[src/rtl/umi_mux_pkg.sv]
`default_nettype none
// ============================================================================
// Module      : umi_mux_pkg
// Description : Shared UMI definitions. Holds the default address and packet
//               widths, the command-field layout and opcodes, the grant
//               encoding used by the arbiter, and a helper that clamps a
//               starvation limit into the 4-bit counter range.
// Ports       : none (package)
// Revision    : 1.0 - initial release
// ============================================================================
package umi_mux_pkg;

    // Default UMI widths.
    localparam int c_UMI_AW = 64;
    localparam int c_UMI_UW = 256;

    // Command field layout: the command occupies the low word of a packet.
    localparam int c_UMI_CW        = 32;
    localparam int c_UMI_OPCODE_LO = 0;
    localparam int c_UMI_OPCODE_W  = 5;

    // Command opcodes. The mux never decodes them; they are shared here so
    // every UMI block agrees on the encoding.
    localparam logic [4:0] c_UMI_REQ_READ   = 5'h01;
    localparam logic [4:0] c_UMI_REQ_WRITE  = 5'h03;
    localparam logic [4:0] c_UMI_REQ_POSTED = 5'h05;
    localparam logic [4:0] c_UMI_RESP_READ  = 5'h02;
    localparam logic [4:0] c_UMI_RESP_WRITE = 5'h04;

    // One-hot-ish grant encoding between the two input streams.
    typedef enum logic [1:0] {
        GRANT_NONE = 2'b00,
        GRANT_0    = 2'b01,
        GRANT_1    = 2'b10
    } grant_e;

    // The starvation counter is 4 bits wide, so the limit must be 1..15.
    function automatic logic [3:0] starve_cap(input int starve);
        logic [31:0] v;
        v = starve;
        if (starve < 1) begin
            return 4'd1;
        end
        if (starve > 15) begin
            return 4'd15;
        end
        return v[3:0];
    endfunction

endpackage : umi_mux_pkg
`default_nettype wire

[src/rtl/umi_mux_if.sv]
`default_nettype none
// ============================================================================
// Module      : umi_mux_if
// Description : Bundle of the two input UMI streams and the merged output
//               stream of the UMI mux.
// Ports       : umi0_in_*  high-priority (write) stream  valid/packet/ready
//               umi1_in_*  low-priority (read) stream     valid/packet/ready
//               umi_out_*  merged output stream           valid/packet/ready
//               modport slave  : view of the mux itself
//               modport master : view of the surrounding logic
// Revision    : 1.0 - initial release
// ============================================================================
interface umi_mux_if
    import umi_mux_pkg::*;
#(
    parameter int UW = c_UMI_UW
);

    logic          umi0_in_valid;
    logic [UW-1:0] umi0_in_packet;
    logic          umi0_in_ready;

    logic          umi1_in_valid;
    logic [UW-1:0] umi1_in_packet;
    logic          umi1_in_ready;

    logic          umi_out_valid;
    logic [UW-1:0] umi_out_packet;
    logic          umi_out_ready;

    modport slave (
        input  umi0_in_valid,
        input  umi0_in_packet,
        output umi0_in_ready,
        input  umi1_in_valid,
        input  umi1_in_packet,
        output umi1_in_ready,
        output umi_out_valid,
        output umi_out_packet,
        input  umi_out_ready
    );

    modport master (
        output umi0_in_valid,
        output umi0_in_packet,
        input  umi0_in_ready,
        output umi1_in_valid,
        output umi1_in_packet,
        input  umi1_in_ready,
        input  umi_out_valid,
        input  umi_out_packet,
        output umi_out_ready
    );

endinterface : umi_mux_if
`default_nettype wire

[src/rtl/umi_priority_arb.sv]
`default_nettype none
// ============================================================================
// Module      : umi_priority_arb
// Description : Fixed-priority arbiter with starvation relief. umi0 wins by
//               default; once umi0 has been accepted STARVE times in a row
//               while umi1 was waiting, umi1 gets one grant.
// Ports       : clk, reset          clock, asynchronous active-high reset
//               umi0_valid/umi1_valid  request lines
//               umi0_accept/umi1_accept completed-transfer strobes
//               grant0/grant1         combinational grants
// Revision    : 1.0 - initial release
// ============================================================================
module umi_priority_arb
    import umi_mux_pkg::*;
#(
    parameter int STARVE = 4
) (
    input  wire logic clk,
    input  wire logic reset,
    input  wire logic umi0_valid,
    input  wire logic umi1_valid,
    input  wire logic umi0_accept,
    input  wire logic umi1_accept,
    output logic      grant0,
    output logic      grant1
);

    localparam logic [3:0] c_STARVE = starve_cap(STARVE);

    logic [3:0] r_cnt;
    logic       w_starved;
    grant_e     w_grant;

    assign w_starved = (r_cnt == c_STARVE);

    // Grants look only at the valids and the counter, never at packet data,
    // so the ready path stays independent of payload contents.
    always_comb begin
        w_grant = GRANT_NONE;
        if (umi1_valid && (!umi0_valid || w_starved)) begin
            w_grant = GRANT_1;
        end else if (umi0_valid) begin
            w_grant = GRANT_0;
        end
    end

    assign grant0 = (w_grant == GRANT_0);
    assign grant1 = (w_grant == GRANT_1);

    // Counts consecutive umi0 wins while umi1 is waiting. Any umi1 transfer,
    // or umi1 going idle, wipes the history.
    always_ff @(posedge clk or posedge reset) begin
        if (reset) begin
            r_cnt <= 4'd0;
        end else if (!umi1_valid || umi1_accept) begin
            r_cnt <= 4'd0;
        end else if (umi0_accept && !w_starved) begin
            r_cnt <= r_cnt + 4'd1;
        end
    end

endmodule : umi_priority_arb
`default_nettype wire

[src/rtl/umi_mux.sv]
`default_nettype none
// ============================================================================
// Module      : umi_mux
// Description : Merges a high-priority (write) and a low-priority (read
//               request) UMI stream into one registered output stream. A
//               single output slot holds one packet; it accepts a new packet
//               in the same cycle it drains, so one packet per cycle flows.
// Ports       : clk    single clock, rising edge
//               reset  asynchronous active-high reset
//               umi    umi_mux_if.slave : umi0_in_*, umi1_in_*, umi_out_*
// Revision    : 1.0 - initial release
// ============================================================================
module umi_mux
    import umi_mux_pkg::*;
#(
    parameter int AW     = c_UMI_AW,
    parameter int UW     = c_UMI_UW,
    parameter int STARVE = 4
) (
    input  wire logic  clk,
    input  wire logic  reset,
    umi_mux_if.slave   umi
);

    // The address field lives inside the packet, so it can never be wider.
    if (AW < 1 || AW > UW) begin : g_bad_aw
        $error("umi_mux: AW must be in 1..UW");
    end

    logic          r_out_valid;
    logic [UW-1:0] r_out_packet;

    logic w_open;
    logic w_grant0;
    logic w_grant1;
    logic w_ready0;
    logic w_ready1;
    logic w_xfer0;
    logic w_xfer1;

    umi_priority_arb #(
        .STARVE (STARVE)
    ) u_arb (
        .clk         (clk),
        .reset       (reset),
        .umi0_valid  (umi.umi0_in_valid),
        .umi1_valid  (umi.umi1_in_valid),
        .umi0_accept (w_xfer0),
        .umi1_accept (w_xfer1),
        .grant0      (w_grant0),
        .grant1      (w_grant1)
    );

    // The slot can take a packet when empty or when it drains this cycle.
    assign w_open = !r_out_valid || umi.umi_out_ready;

    // Reset gates the readies directly: the slot looks empty during reset,
    // but nothing may be accepted until reset is released.
    assign w_ready0 = w_grant0 && w_open && !reset;
    assign w_ready1 = w_grant1 && w_open && !reset;

    assign w_xfer0 = umi.umi0_in_valid && w_ready0;
    assign w_xfer1 = umi.umi1_in_valid && w_ready1;

    assign umi.umi0_in_ready = w_ready0;
    assign umi.umi1_in_ready = w_ready1;

    always_ff @(posedge clk or posedge reset) begin
        if (reset) begin
            r_out_valid  <= 1'b0;
            r_out_packet <= '0;
        end else if (w_open) begin
            r_out_valid <= w_xfer0 || w_xfer1;
            // Packet register holds its last value when nothing loads.
            if (w_xfer0) begin
                r_out_packet <= umi.umi0_in_packet;
            end else if (w_xfer1) begin
                r_out_packet <= umi.umi1_in_packet;
            end
        end
    end

    assign umi.umi_out_valid  = r_out_valid;
    assign umi.umi_out_packet = r_out_packet;

endmodule : umi_mux
`default_nettype wire

[src/flat_wrapper.sv]
// flat-port wrapper written by rule: the top's interface ports become plain ports
module umi_mux_flat import umi_mux_pkg::*;
#(
    parameter int AW     = c_UMI_AW,
    parameter int UW     = c_UMI_UW,
    parameter int STARVE = 4
)
  (clk, reset, umi_umi0_in_valid, umi_umi0_in_packet, umi_umi0_in_ready, umi_umi1_in_valid, umi_umi1_in_packet, umi_umi1_in_ready, umi_umi_out_valid, umi_umi_out_packet, umi_umi_out_ready);
  umi_mux_if #(.UW(UW)) umi_i ();
  input  wire logic clk;
  input  wire logic reset;
  input wire logic [$bits(umi_i.umi0_in_valid)-1:0] umi_umi0_in_valid;
  input wire logic [$bits(umi_i.umi0_in_packet)-1:0] umi_umi0_in_packet;
  output wire logic [$bits(umi_i.umi0_in_ready)-1:0] umi_umi0_in_ready;
  input wire logic [$bits(umi_i.umi1_in_valid)-1:0] umi_umi1_in_valid;
  input wire logic [$bits(umi_i.umi1_in_packet)-1:0] umi_umi1_in_packet;
  output wire logic [$bits(umi_i.umi1_in_ready)-1:0] umi_umi1_in_ready;
  output wire logic [$bits(umi_i.umi_out_valid)-1:0] umi_umi_out_valid;
  output wire logic [$bits(umi_i.umi_out_packet)-1:0] umi_umi_out_packet;
  input wire logic [$bits(umi_i.umi_out_ready)-1:0] umi_umi_out_ready;
  assign umi_i.umi0_in_valid = umi_umi0_in_valid;
  assign umi_i.umi0_in_packet = umi_umi0_in_packet;
  assign umi_umi0_in_ready = umi_i.umi0_in_ready;
  assign umi_i.umi1_in_valid = umi_umi1_in_valid;
  assign umi_i.umi1_in_packet = umi_umi1_in_packet;
  assign umi_umi1_in_ready = umi_i.umi1_in_ready;
  assign umi_umi_out_valid = umi_i.umi_out_valid;
  assign umi_umi_out_packet = umi_i.umi_out_packet;
  assign umi_i.umi_out_ready = umi_umi_out_ready;
  umi_mux #(.AW(AW), .UW(UW), .STARVE(STARVE)) u_core (.clk(clk), .reset(reset), .umi(umi_i));
endmodule
[config.mk]
export PLATFORM = ihp-sg13g2
export DESIGN_NAME = umi_mux_flat
export DESIGN_NICKNAME = d
export VERILOG_FILES = /design/src/rtl/umi_mux_pkg.sv /design/src/rtl/umi_mux_if.sv /design/src/rtl/umi_priority_arb.sv /design/src/rtl/umi_mux.sv /design/src/flat_wrapper.sv
export SDC_FILE = /design/constraint.sdc
export NUM_CORES = 1
export LEC_CHECK = 0
export BUFFER_PORTS_ARGS = -buffer_cell sg13g2_buf_1
export CAP_MARGIN = 20
export CELL_PAD_IN_SITES_DETAIL_PLACEMENT = 1
export CELL_PAD_IN_SITES_GLOBAL_PLACEMENT = 2
export CORE_MARGIN = 24
export CORE_UTILIZATION = 31
export CTS_CLUSTER_DIAMETER = 120
export CTS_CLUSTER_SIZE = 5
export DETAILED_ROUTE_END_ITERATION = 12
export PLACE_DENSITY = 0.95
export SYNTH_ARGS = -nofsm -noshare
export SYNTH_HDL_FRONTEND = slang
export SYNTH_SLANG_ARGS = --single-unit
[constraint.sdc]
create_clock -name clk -period 15.7 [get_ports clk]
set_input_delay 2.355 -clock clk [delete_from_list [all_inputs] [get_ports clk]]
set_output_delay 2.355 -clock clk [all_outputs]
set_load 0.1 [all_outputs]
Word level (Yosys, flattened, before mapping)
Cells that the tools add are included.
Storage, ports and cells
  flip-flop bits (word level): 261
  bits of input ports: 517
  output and inout bits: 259
  word-level logic and storage cells: 33
Operators by class
  add/sub/neg operators: 1
  equal/unequal tests: 3
  mux-type cells: 6
  reduce and logical (&&, ||, !) cells: 20
Operators with widths (number)
  $mux W256: 2
  $logic_and A1 B1 Y1: 8
  $mux W4: 2
  $logic_not A1 Y1: 5
  $add A4 B1 Y4 const B: 1
  $eq A4 B3 Y1 const B: 1
  $logic_or A1 B1 Y1: 4
  $reduce_bool A2 Y1: 2
  $eq A2 B1 Y1 const B: 1
  $eq A2 B2 Y1 const B: 1
  $mux W2: 1
  $reduce_and A2 Y1: 1
  $mux W1: 1

Longest topological paths before layout
Gate-level depths: netlist of the first run.
  word-level depth: 11
  gate-level depth with buffers: 8
  gate-level depth less buffers: 4

Modules after synthesis
Synthesis of the first run repeated with hierarchy kept, for this count alone.
Second synthesis, totals
  cells, all modules: 860
  area, all modules: 23467.4 um^2
By module, submodules not included
  umi_mux: times used 1, cells an instance 836, area each 23086.4 um^2, seq. area each 12590.1 um^2
  umi_priority_arb: times used 1, cells an instance 24, area each 381.0 um^2, seq. area each 196.0 um^2

Least setup slack after synthesis of the first run
OpenSTA, ideal clock, no wires.
  kind: input -> output
  start point: input umi_umi_out_ready
  end point: output umi_umi1_in_ready
  arrival: 3.047 ns
  slack: 10.298 ns
  cell stages on the path: 6
  cells stage by stage: nor2b_2 or2_1 buf_8 nor3_2 buf_8 buf_2
On the way
  longest elaborated chain between the ends: 3
RTL lines
  start: declaration: line flat_wrapper.sv:20  | input wire logic [$bits(umi_i.umi_out_ready)-1:0] umi_umi_out_ready;
  $logic_or A1 B1 Y1: line umi_mux.sv:55  | assign w_open = !r_out_valid || umi.umi_out_ready;
  $logic_and A1 B1 Y1 (2 in a row): line umi_mux.sv:60  | assign w_ready1 = w_grant1 && w_open && !reset;
  end: declaration: line flat_wrapper.sv:17  | output wire logic [$bits(umi_i.umi1_in_ready)-1:0] umi_umi1_in_ready;
No other way between the ends.

Final worst setup path of the first run
  start point: input reset
  end point: output umi_umi1_in_ready
On the way
  longest elaborated chain between the ends: 2
RTL lines
  start: declaration: line flat_wrapper.sv:11  | input wire logic reset;
  $logic_not A1 Y1: line umi_mux.sv:60
  $logic_and A1 B1 Y1: line umi_mux.sv:60
No other way between the ends.

==> results of run 1 <==
[registers in the layout, summed over array words and instances (netlist names)]
signal,cells
u_core.umi.umi_out_packet,256
u_core.u_arb.r_cnt,4
u_core.umi.umi_out_valid,1
[power by group through the flow]
stage	Combinational [µW]	Sequential, µW	Clock (µW)
2_1_floorplan	117	1460	0
5_1_grt	667	1070	886
3_5_place_dp	636	1060	0
6_report	640	1060	856
3_3_place_gp	628	1060	0
4_1_cts	640	1060	857
[worst paths after layout]
| check | from | to | cells after the start |
|---|---|---|---|
| setup reg to reg | u_core.u_arb.r_cnt[1]$_DFFE_PP0P_ | u_core.umi.umi_out_packet[40]$_DFFE_PP0P_ | 11 |
| hold / removal | u_core.umi.umi_out_packet[147]$_DFFE_PP0P_ | u_core.umi.umi_out_packet[147]$_DFFE_PP0P_ | 2 |
| max in group asynchronous | reset | u_core.umi.umi_out_packet[119]$_DFFE_PP0P_ | 8 |
| hold reg to reg | u_core.umi.umi_out_packet[147]$_DFFE_PP0P_ | u_core.umi.umi_out_packet[147]$_DFFE_PP0P_ | 2 |
| min in group asynchronous | reset | u_core.umi.umi_out_packet[33]$_DFFE_PP0P_ | 2 |
| setup / recovery | reset | umi_umi1_in_ready | 4 |
[per-stage QoR]
step | util (%) | hold WS, ns | power [µW]
after detailed placement | 36.9 | 0.296 | 1700
after CTS | 40.7 | 0.307 | 2550
after global routing | 40.7 | 0.319 | 2620
after global placement | 36.9 | 0.296 | 1690
after floorplan | - | 0.294 | 1580
final | 40.7 | 0.308 | 2550
[kinds of logic after synthesis]
family	count (synthesis)	synth area share, %
AOI/OAI and AO/OA	262	15.7
DFF	261	53.1
buffers and inverters	607	22.6
and+or+nand+nor	281	8.72
[routing by layer]
| layer | wire [µm] | global-route usage (%) |
|---|---|---|
| Metal2 | 44600 | 25.2 |
| Metal3 | 41700 | 17.4 |
| Metal5 | 24 | 0 |
| Metal4 | 2730 | 0.374 |
[cell type report]
class,instances,area [µm²],share of cell area [%]
clock buffer,66,2970,9.50
timing repair buffer,943,6840,21.9
sequential,261,12800,40.9
clock inverter,1,5.44,0.0174
inverter,517,2810,8.99
multi-input combinational,543,5870,18.8
[critical path, stage by stage]
cell and delay, ns:
buf_1 0.13, or2_1 0.20, nor3_2 0.30, buf_1 0.44
[cells in the mapped netlist (4+ instances only)]
master / instances / area share, %
inv_1: 517 / 12
buf_8: 14 / 1.4
nand3_1: 5 / 0.19
buf_2: 28 / 1.1
buf_16: 44 / 8.3
nor2_1: 259 / 7.8
a221oi_1: 256 / 15
nand2_1: 4 / 0.12
a21oi_1: 4 / 0.15
dfrbpq_1: 261 / 53
==> results.json, run 1 <==
{
  "status": "finished, final reports clean",
  "grt_pass1_wl_um": 124000,
  "via_per_inst": 5.82,
  "preCtsSetupSlack_ns": 9.87,
  "max_freq_mhz": 173,
  "netlist_area_mm2": 0.0241,
  "synth-seq-cells": 261,
  "gp_congestion": 0.654,
  "arrival_ns": 3.44,
  "synth_nets": 1928,
  "syn_to_final_growth_pct": 29.9,
  "cts_tree": "done",
  "clock_sinks": 261,
  "grt_pass1_vias": 14600,
  "relSlewSlack_pct": 80.4,
  "max_cap_violations": 0,
  "drt_iter0_drc": 929,
  "clock_path_buffers": 3,
  "comb_power_share_pct": 25.1,
  "n_antenna_cell": 0,
  "antenna_left": 0,
  "fin_crit_sh_pct": 36.9,
  "h-tree-depth": 3,
  "dp_hpwl_um": 75500,
  "cts_made_buffers": 62,
  "synth_cells": 1411,
  "drc": 0,
  "die_w_um": 327,
  "core_mm2": 0.0768,
  "tap_cells": 0,
  "fin_nets": 2845,
  "post_cts_resized": 0,
  "grt_max_degree": 9,
  "rows": 73,
  "critPathRequiredTime_ns": 13.35,
  "ys_seq_area_share_pct": 53.1,
  "antenna_found_initial": 0,
  "switching_share_pct": 32.5,
  "seqPwrFrac_pct": 41.4,
  "final-hold-violation-count": 0,
  "ctsHoldBuffers": 0,
  "num_vias": 13600,
  "synth.avg_cell_area_um2": 17.1,
  "critPathLaunchType": "primary input",
  "setup_ws_ns": 9.91,
  "p_clk_share_pct": 33.5,
  "power_leakage_uw": 2.78,
  "worstSetupEndpointType": "output pin",
  "yosys_warnings": 1,
  "period_needed_ns": 5.79,
  "final_common_cell": "buf_1",
  "hp-class": "flip-flop to flip-flop",
  "avgRoutedWirePerCell_um": 38.2,
  "synth_ff_type": "dfrbpq_1",
  "p_per_area_mw_per_mm2": 81.6,
  "dieArea_mm2": 0.107,
  "layout_common_cells": "buf_1 (943), inv_1 (518), dfrbpq_1 (261)",
  "grt-ovfl-total": 0,
  "dp.cells": 2264,
  "postCtsSetupBuffers": 0,
  "wl_um": 89100,
  "n_fill_cell": 5633,
  "chipHeight_um": 327,
  "finalNonFillerCells": 2331,
  "fin_skew_ns": 0.0105,
  "drive_above_1_share_pct": 2.96,
  "r2r_slack_ns": 13.15,
  "rsz0062_at_grt": "false",
  "path_clk_slew_ns": 0.02,
  "io_buffers": 775,
  "firstDrtPassIters": 5,
  "setup_viol": 0,
  "path_max_fanout": 6,
  "switchingPower_uw": 831,
  "drv_fanout": 0,
  "final_max_slew_viol_count": 0,
  "crit_type": "primary input to output pin",
  "placed_area_mm2": 0.0283,
  "setup_tns_ns": 0,
  "clock_latency_ns": 0.29,
  "peakVddDrop_uv": 1930,
  "grt_use_total_pct": 10.6,
  "io_pins": 776,
  "intPower_uw": 1720,
  "yosysUniqueCellTypes": 23,
  "design_area_mm2": 0.0313,
  "start_util_pct": 31.4,
  "worst_pin_slew_ns": 0.493,
  "cts_root_buffer": "buf_16"
}
Note: power is estimated with default switching activity, not from simulation.
==> inputs of run 2 (changes only) <==
ABC_AREA = 1   (was unset)
CORE_UTILIZATION = 29   (was 31)
clock period = 5.91 ns   (was 15.7 ns; I/O delays follow)
==> results.json, run 2 <==
{
  "cts_made_buffers": 63,
  "p_per_area_mw_per_mm2": 187,
  "seqPwrFrac_pct": 41.5,
  "power_leakage_uw": 3.69,
  "switching_share_pct": 31.8,
  "post_cts_resized": 0,
  "drt_iter0_drc": 703,
  "switchingPower_uw": 2180,
  "yosysUniqueCellTypes": 19,
  "antenna_found_initial": 0,
  "synth_area_leader_cell": "dfrbpq_1",
  "largest_reg_flops": 256,
  "yosys.area.top_type_share_pct": 44.2,
  "grt_max_degree": 9,
  "fin_nets": 3658,
  "fin_skew_ns": 0.00792,
  "grt_pass1_vias": 17900,
  "num_vias": 16000,
  "firstDrtPassIters": 4,
  "dp_hpwl_um": 91000,
  "avgRoutedWirePerCell_um": 33.2,
  "rows": 82,
  "whs_endpoint": "u_core.umi.umi_out_packet[200]$_DFFE_PP0P_",
  "period_needed_ns": 2.94,
  "netlist_top_cells_count": "nand2_1 (800), inv_1 (521), nand3_1 (287), dfrbpq_1 (261), nand2_2 (203)",
  "rsz0062_at_grt": "false",
  "path_clk_slew_ns": 0.02,
  "antenna_left": 0,
  "setup_tns_ns": 0,
  "max_freq_mhz": 341,
  "worstSetupEndpointType": "output pin",
  "synth.avg_cell_area_um2": 13.1,
  "worstHoldPathCells": 2,
  "design_area_mm2": 0.0366,
  "core_mm2": 0.0979,
  "clock_path_buffers": 3,
  "path_max_fanout": 8,
  "comb_power_share_pct": 25.0,
  "max_cap_violations": 0,
  "dieArea_mm2": 0.132,
  "r2r_slack_ns": 3.67,
  "start_util_pct": 29.6,
  "final_max_slew_viol_count": 0,
  "grt_pass1_wl_um": 146000,
  "netlist_area_mm2": 0.0289,
  "grt_use_total_pct": 9.98,
  "final-hold-violation-count": 0,
  "status": "finished, final reports clean",
  "ys_seq_area_share_pct": 44.2,
  "setup_viol": 0,
  "synth_cells": 2211,
  "yosys_warnings": 1,
  "postCtsSetupBuffers": 0,
  "critPathLaunchType": "primary input",
  "arrival_ns": 2.05,
  "clock_sinks": 261,
  "worstHoldStart": "u_core.umi.umi_out_packet[200]$_DFFE_PP0P_",
  "io_pins": 776,
  "chipHeight_um": 364,
  "clock_latency_ns": 0.28,
  "crit_type": "primary input to output pin",
  "hp-class": "flip-flop to flip-flop",
  "synth_ff_type": "dfrbpq_1",
  "syn_to_final_growth_pct": 26.5,
  "io_buffers": 775,
  "yosysMostFrequentCell": "nand2_1",
  "drv_fanout": 0,
  "critPathRequiredTime_ns": 5.02,
  "synthTopCellsByArea": "dfrbpq_1 (44%), nand2_1 (20%), inv_1 (9.8%)",
  "n_antenna_cell": 0,
  "final_common_cell": "buf_1",
  "via_per_inst": 5.10,
  "r2r_end": "u_core.umi.umi_out_packet[234]$_DFFE_PP0P_",
  "layout_common_cells": "buf_1 (985), nand2_1 (800), inv_1 (522)",
  "r2r.worst_path.cells": 13,
  "synth_nets": 2728,
  "ctsHoldBuffers": 0,
  "grt-ovfl-total": 0,
  "relSlewSlack_pct": 79.5,
  "worst_pin_slew_ns": 0.515,
  "timing.rr.start": "u_core.umi.umi_out_valid$_DFFE_PP0P_",
  "tap_cells": 0,
  "placed_area_mm2": 0.0336,
  "drive_above_1_share_pct": 8.87,
  "peakVddDrop_uv": 3590,
  "power_uw": 6840,
  "wl_um": 104000,
  "cts_root_buffer": "buf_16",
  "synth-seq-cells": 261,
  "p_clk_share_pct": 33.5,
  "cts_tree": "done",
  "fin_crit_sh_pct": 49.7,
  "intPower_uw": 4660,
  "die_w_um": 364,
  "h-tree-depth": 3,
  "gp_congestion": 0.652,
  "drc": 0
}
[run 2: cell types whose count changed in the layout (fill, tap and decap cells not counted), sizes merged, moves of 2 or more]
cell    delta
nand2    +999
nand3    +282
a221oi   -256
nor2     -253
buf       +43
inv        +9
nand4      -2
nor2b      -2
or2        -2
[run 2: per-stage QoR]
| stage | util (%) | setup slack (ns) | std cells | hold WS, ns |
|---|---|---|---|---|
| floorplan | - | 0.407 | 2211 | 0.289 |
| global placement | 34.3 | 2.91 | 3076 | 0.279 |
| detailed placement | 34.3 | 2.84 | 3076 | 0.282 |
| CTS | 37.4 | 2.92 | 3145 | 0.291 |
| global route | 37.4 | 2.86 | 3145 | 0.301 |
| finish | 37.4 | 2.97 | 3145 | 0.288 |
[run 2: power by group through the flow]
stage / combinational [µW] / sequential [µW] / clock, µW
finish: 1710 / 2840 / 2290
global route: 1800 / 2860 / 2370
detailed placement: 1720 / 2860 / 0
CTS: 1720 / 2840 / 2300
floorplan: 409 / 3810 / 0
global placement: 1700 / 2850 / 0
[run 2: cell families (layout without fill, tap and decap cells)]
kind of cell,Yosys count,count (layout),synth area share [%]
AOI/OAI and AO/OA,4,4,0.176
DFF,261,261,44.2
xor gates and xnor gates,1,1,0.0502
buffers and inverters,645,1579,18.6
and+or+nand+nor,1300,1300,37.0
[run 2: critical path, stage by stage]
cell and delay [ns]:
buf_1 0.10, a21oi_2 0.16, inv_4 0.06, nor2_2 0.17
nand2_2 0.24, inv_1 0.07, buf_1 0.35
[run 2: metal layers]
| metal | wire (µm) | global-route usage (%) | up-vias |
|---|---|---|---|
| Metal5 | 212 | 0 | - |
| Metal4 | 1170 | 0.0254 | 6 |
| Metal3 | 55800 | 19.2 | 160 |
| Metal2 | 47200 | 20.8 | 7424 |
| Metal1 | - | - | 8459 |
[run 2: cell type report]
class	count	area, µm²
Sequential cell	261	12800
Multi-Input combinational cell	1305	10800
Inverter	525	2870
Fill cell	7594	61300
Timing Repair Buffer	985	7150
Clock buffer	67	3000
Clock inverter	2	12.7
[run 2: worst max-delay path by stage]
| stage | slack [ns] | start | to | depth (start not counted) |
|---|---|---|---|---|
| 6_report | 2.97 | reset | umi_umi0_in_ready | 7 |
| 5_1_grt | 2.86 | reset | umi_umi0_in_ready | 7 |
| 4_1_cts | 2.92 | reset | umi_umi0_in_ready | 7 |
| 3_5_place_dp | 2.84 | reset | u_core.umi.umi_out_packet[234]$_DFFE_PP0P_ | 14 |
| 3_3_place_gp | 2.91 | reset | u_core.umi.umi_out_packet[4]$_DFFE_PP0P_ | 14 |
| 2_1_floorplan | 0.41 | reset | u_core.u_arb.r_cnt[0]$_DFFE_PP0P_ | 1 |
==> inputs of run 3 (changes only) <==
CORE_UTILIZATION = 26   (was 29)
PLACE_DENSITY = 0.9   (was 0.95)
clock period = 2.7 ns   (was 5.91 ns; I/O delays follow)
==> results.json, run 3 (synthesis gave the netlist of run 2 again) <==
{
  "status": "finished, final reports clean",
  "worstSetupEndpointType": "output pin",
  "syn_to_final_growth_pct": 27.3,
  "clock_path_buffers": 3,
  "core_mm2": 0.110,
  "crit_slowest_cell": "buf_1",
  "arrival_ns": 1.45,
  "setup_viol": 0,
  "grt-ovfl-total": 0,
  "postCtsSetupBuffers": 0,
  "power_leakage_uw": 4.41,
  "die_w_um": 382,
  "setup_tns_ns": 0,
  "antenna_left": 0,
  "cpLargestDelayFamily": "buffers and inverters",
  "max_freq_mhz": 539,
  "drv_fanout": 0,
  "post_cts_resized": 0,
  "grt_use_total_pct": 9.21,
  "io_pins": 776,
  "wl_metal2_um": 51500,
  "gp_congestion": 0.632,
  "path_clk_slew_ns": 0.02,
  "worst-path-stages": 8,
  "grt_pass1_vias": 17500,
  "wl_um": 107000,
  "final_common_cell": "buf_1",
  "p_per_area_mw_per_mm2": 407,
  "placed_area_mm2": 0.0339,
  "dr_wl_metal3_um": 54800,
  "design_area_mm2": 0.0368,
  "start_util_pct": 26.4,
  "rows": 87,
  "fin_crit_sh_pct": 68.8,
  "relSlewSlack_pct": 79.6,
  "cts_made_buffers": 62,
  "io_buffers": 775,
  "dp.cells": 3095,
  "cpPeakStageDelay_ns": 0.22,
  "drt_iter0_drc": 588,
  "setup_ws_ns": 0.843,
  "h-tree-depth": 3,
  "path_max_fanout": 8,
  "period_needed_ns": 1.86,
  "layout_common_cells": "buf_1 (980), nand2_1 (800), inv_1 (521)",
  "clock_sinks": 261,
  "max_cap_violations": 0,
  "antenna_found_initial": 0,
  "preCtsSetupSlack_ns": 0.632,
  "final_max_slew_viol_count": 0,
  "worstHoldPathCells": 2,
  "fin_skew_ns": 0.00927,
  "drc": 0,
  "ctsHoldBuffers": 0,
  "grt_max_degree": 9,
  "finalNonFillerCells": 3162,
  "critPathLaunchType": "primary input",
  "chipHeight_um": 382,
  "hp-class": "flip-flop to flip-flop",
  "num_vias": 15900,
  "clock_latency_ns": 0.29,
  "cts_tree": "done",
  "tap_cells": 0,
  "dp_hpwl_um": 93700,
  "drive_above_1_share_pct": 9.55,
  "cts_root_buffer": "buf_16",
  "crit_buf_inv": 6,
  "crit_chain": "buf_1 -> inv_2 -> a21oi_2 -> nand3_1 -> buf_2 -> buf_1 -> inv_1 -> buf_8",
  "dr_wl_metal4_um": 792,
  "n_antenna_cell": 0,
  "largest_reg_flops": 256,
  "dieArea_mm2": 0.146,
  "grt_pass1_wl_um": 146000,
  "worst_pin_slew_ns": 0.511,
  "fin_util_pct": 33.6,
  "final-hold-violation-count": 0,
  "rsz0062_at_grt": "false",
  "fin_nets": 3676,
  "peakVddDrop_uv": 7110,
  "r2r.worst_path.cells": 12,
  "avgRoutedWirePerCell_um": 33.9,
  "via_per_inst": 5.04,
  "critPathRequiredTime_ns": 2.30,
  "crit_type": "primary input to output pin",
  "firstDrtPassIters": 4,
  "cp_common_cell": "buf_1"
}
==> run 3: cell count changes in the layout (fill, tap and decap cells not counted) <==
cell,change
buf_1,-5
buf_2,+16
buf_4,+3
buf_8,+4
inv_1,-1
inv_2,-1
inv_4,+1
==> run 3: per-layer routing <==
metal / track usage [%] / vias to the layer above / share of wire (%)
Metal1: - / 8510 / -
Metal2: 20.2 / 7273 / 48
Metal3: 16.9 / 138 / 51
Metal4: 0 / 6 / 0.74
Metal5: 0 / - / 0.086
==> run 3: tightest hold or removal path: stages, from the launching register on <==
cell and delay (ns):
dfrbpq_1 0.17, nand2_1 0.04, nand2_1 0.04
==> run 3: area by class of cell <==
| cell class | count | area, µm² |
|---|---|---|
| fillers | 8494 | 72700 |
| flip-flops and latches | 261 | 12800 |
| multi-input cells | 1305 | 10800 |
| repair buffers | 1004 | 7420 |
| clock buffers | 66 | 2970 |
| inverters | 525 | 2870 |
| clock inverters | 1 | 5.44 |
==> run 3: power breakdown <==
part / switching (µW) / internal [µW]
Combinational: 3100 / 672
Sequential: 208 / 6010
Clock: 1470 / 3510
==> run 3: worst paths after layout <==
check                                                          start                                          to  slack [ns]
min in group asynchronous                                      reset  u_core.umi.umi_out_packet[160]$_DFFE_PP0P_        0.45
max reg2reg                        u_core.u_arb.r_cnt[2]$_DFFE_PP0P_   u_core.umi.umi_out_packet[53]$_DFFE_PP0P_        0.92
max in group asynchronous                                      reset  u_core.umi.umi_out_packet[241]$_DFFE_PP0P_        1.39
max                                                umi_umi_out_ready                           umi_umi1_in_ready        0.84
min                        u_core.umi.umi_out_packet[95]$_DFFE_PP0P_   u_core.umi.umi_out_packet[95]$_DFFE_PP0P_        0.29
min reg2reg                u_core.umi.umi_out_packet[95]$_DFFE_PP0P_   u_core.umi.umi_out_packet[95]$_DFFE_PP0P_        0.29
==> run 3: stage by stage <==
stage | total power, µW | hold slack, ns
final | 15000 | 0.287
after global placement | 10000 | 0.279
after detailed placement | 10000 | 0.282
after global routing | 15400 | 0.300
after CTS | 15000 | 0.289
after floorplan | 9160 | 0.289
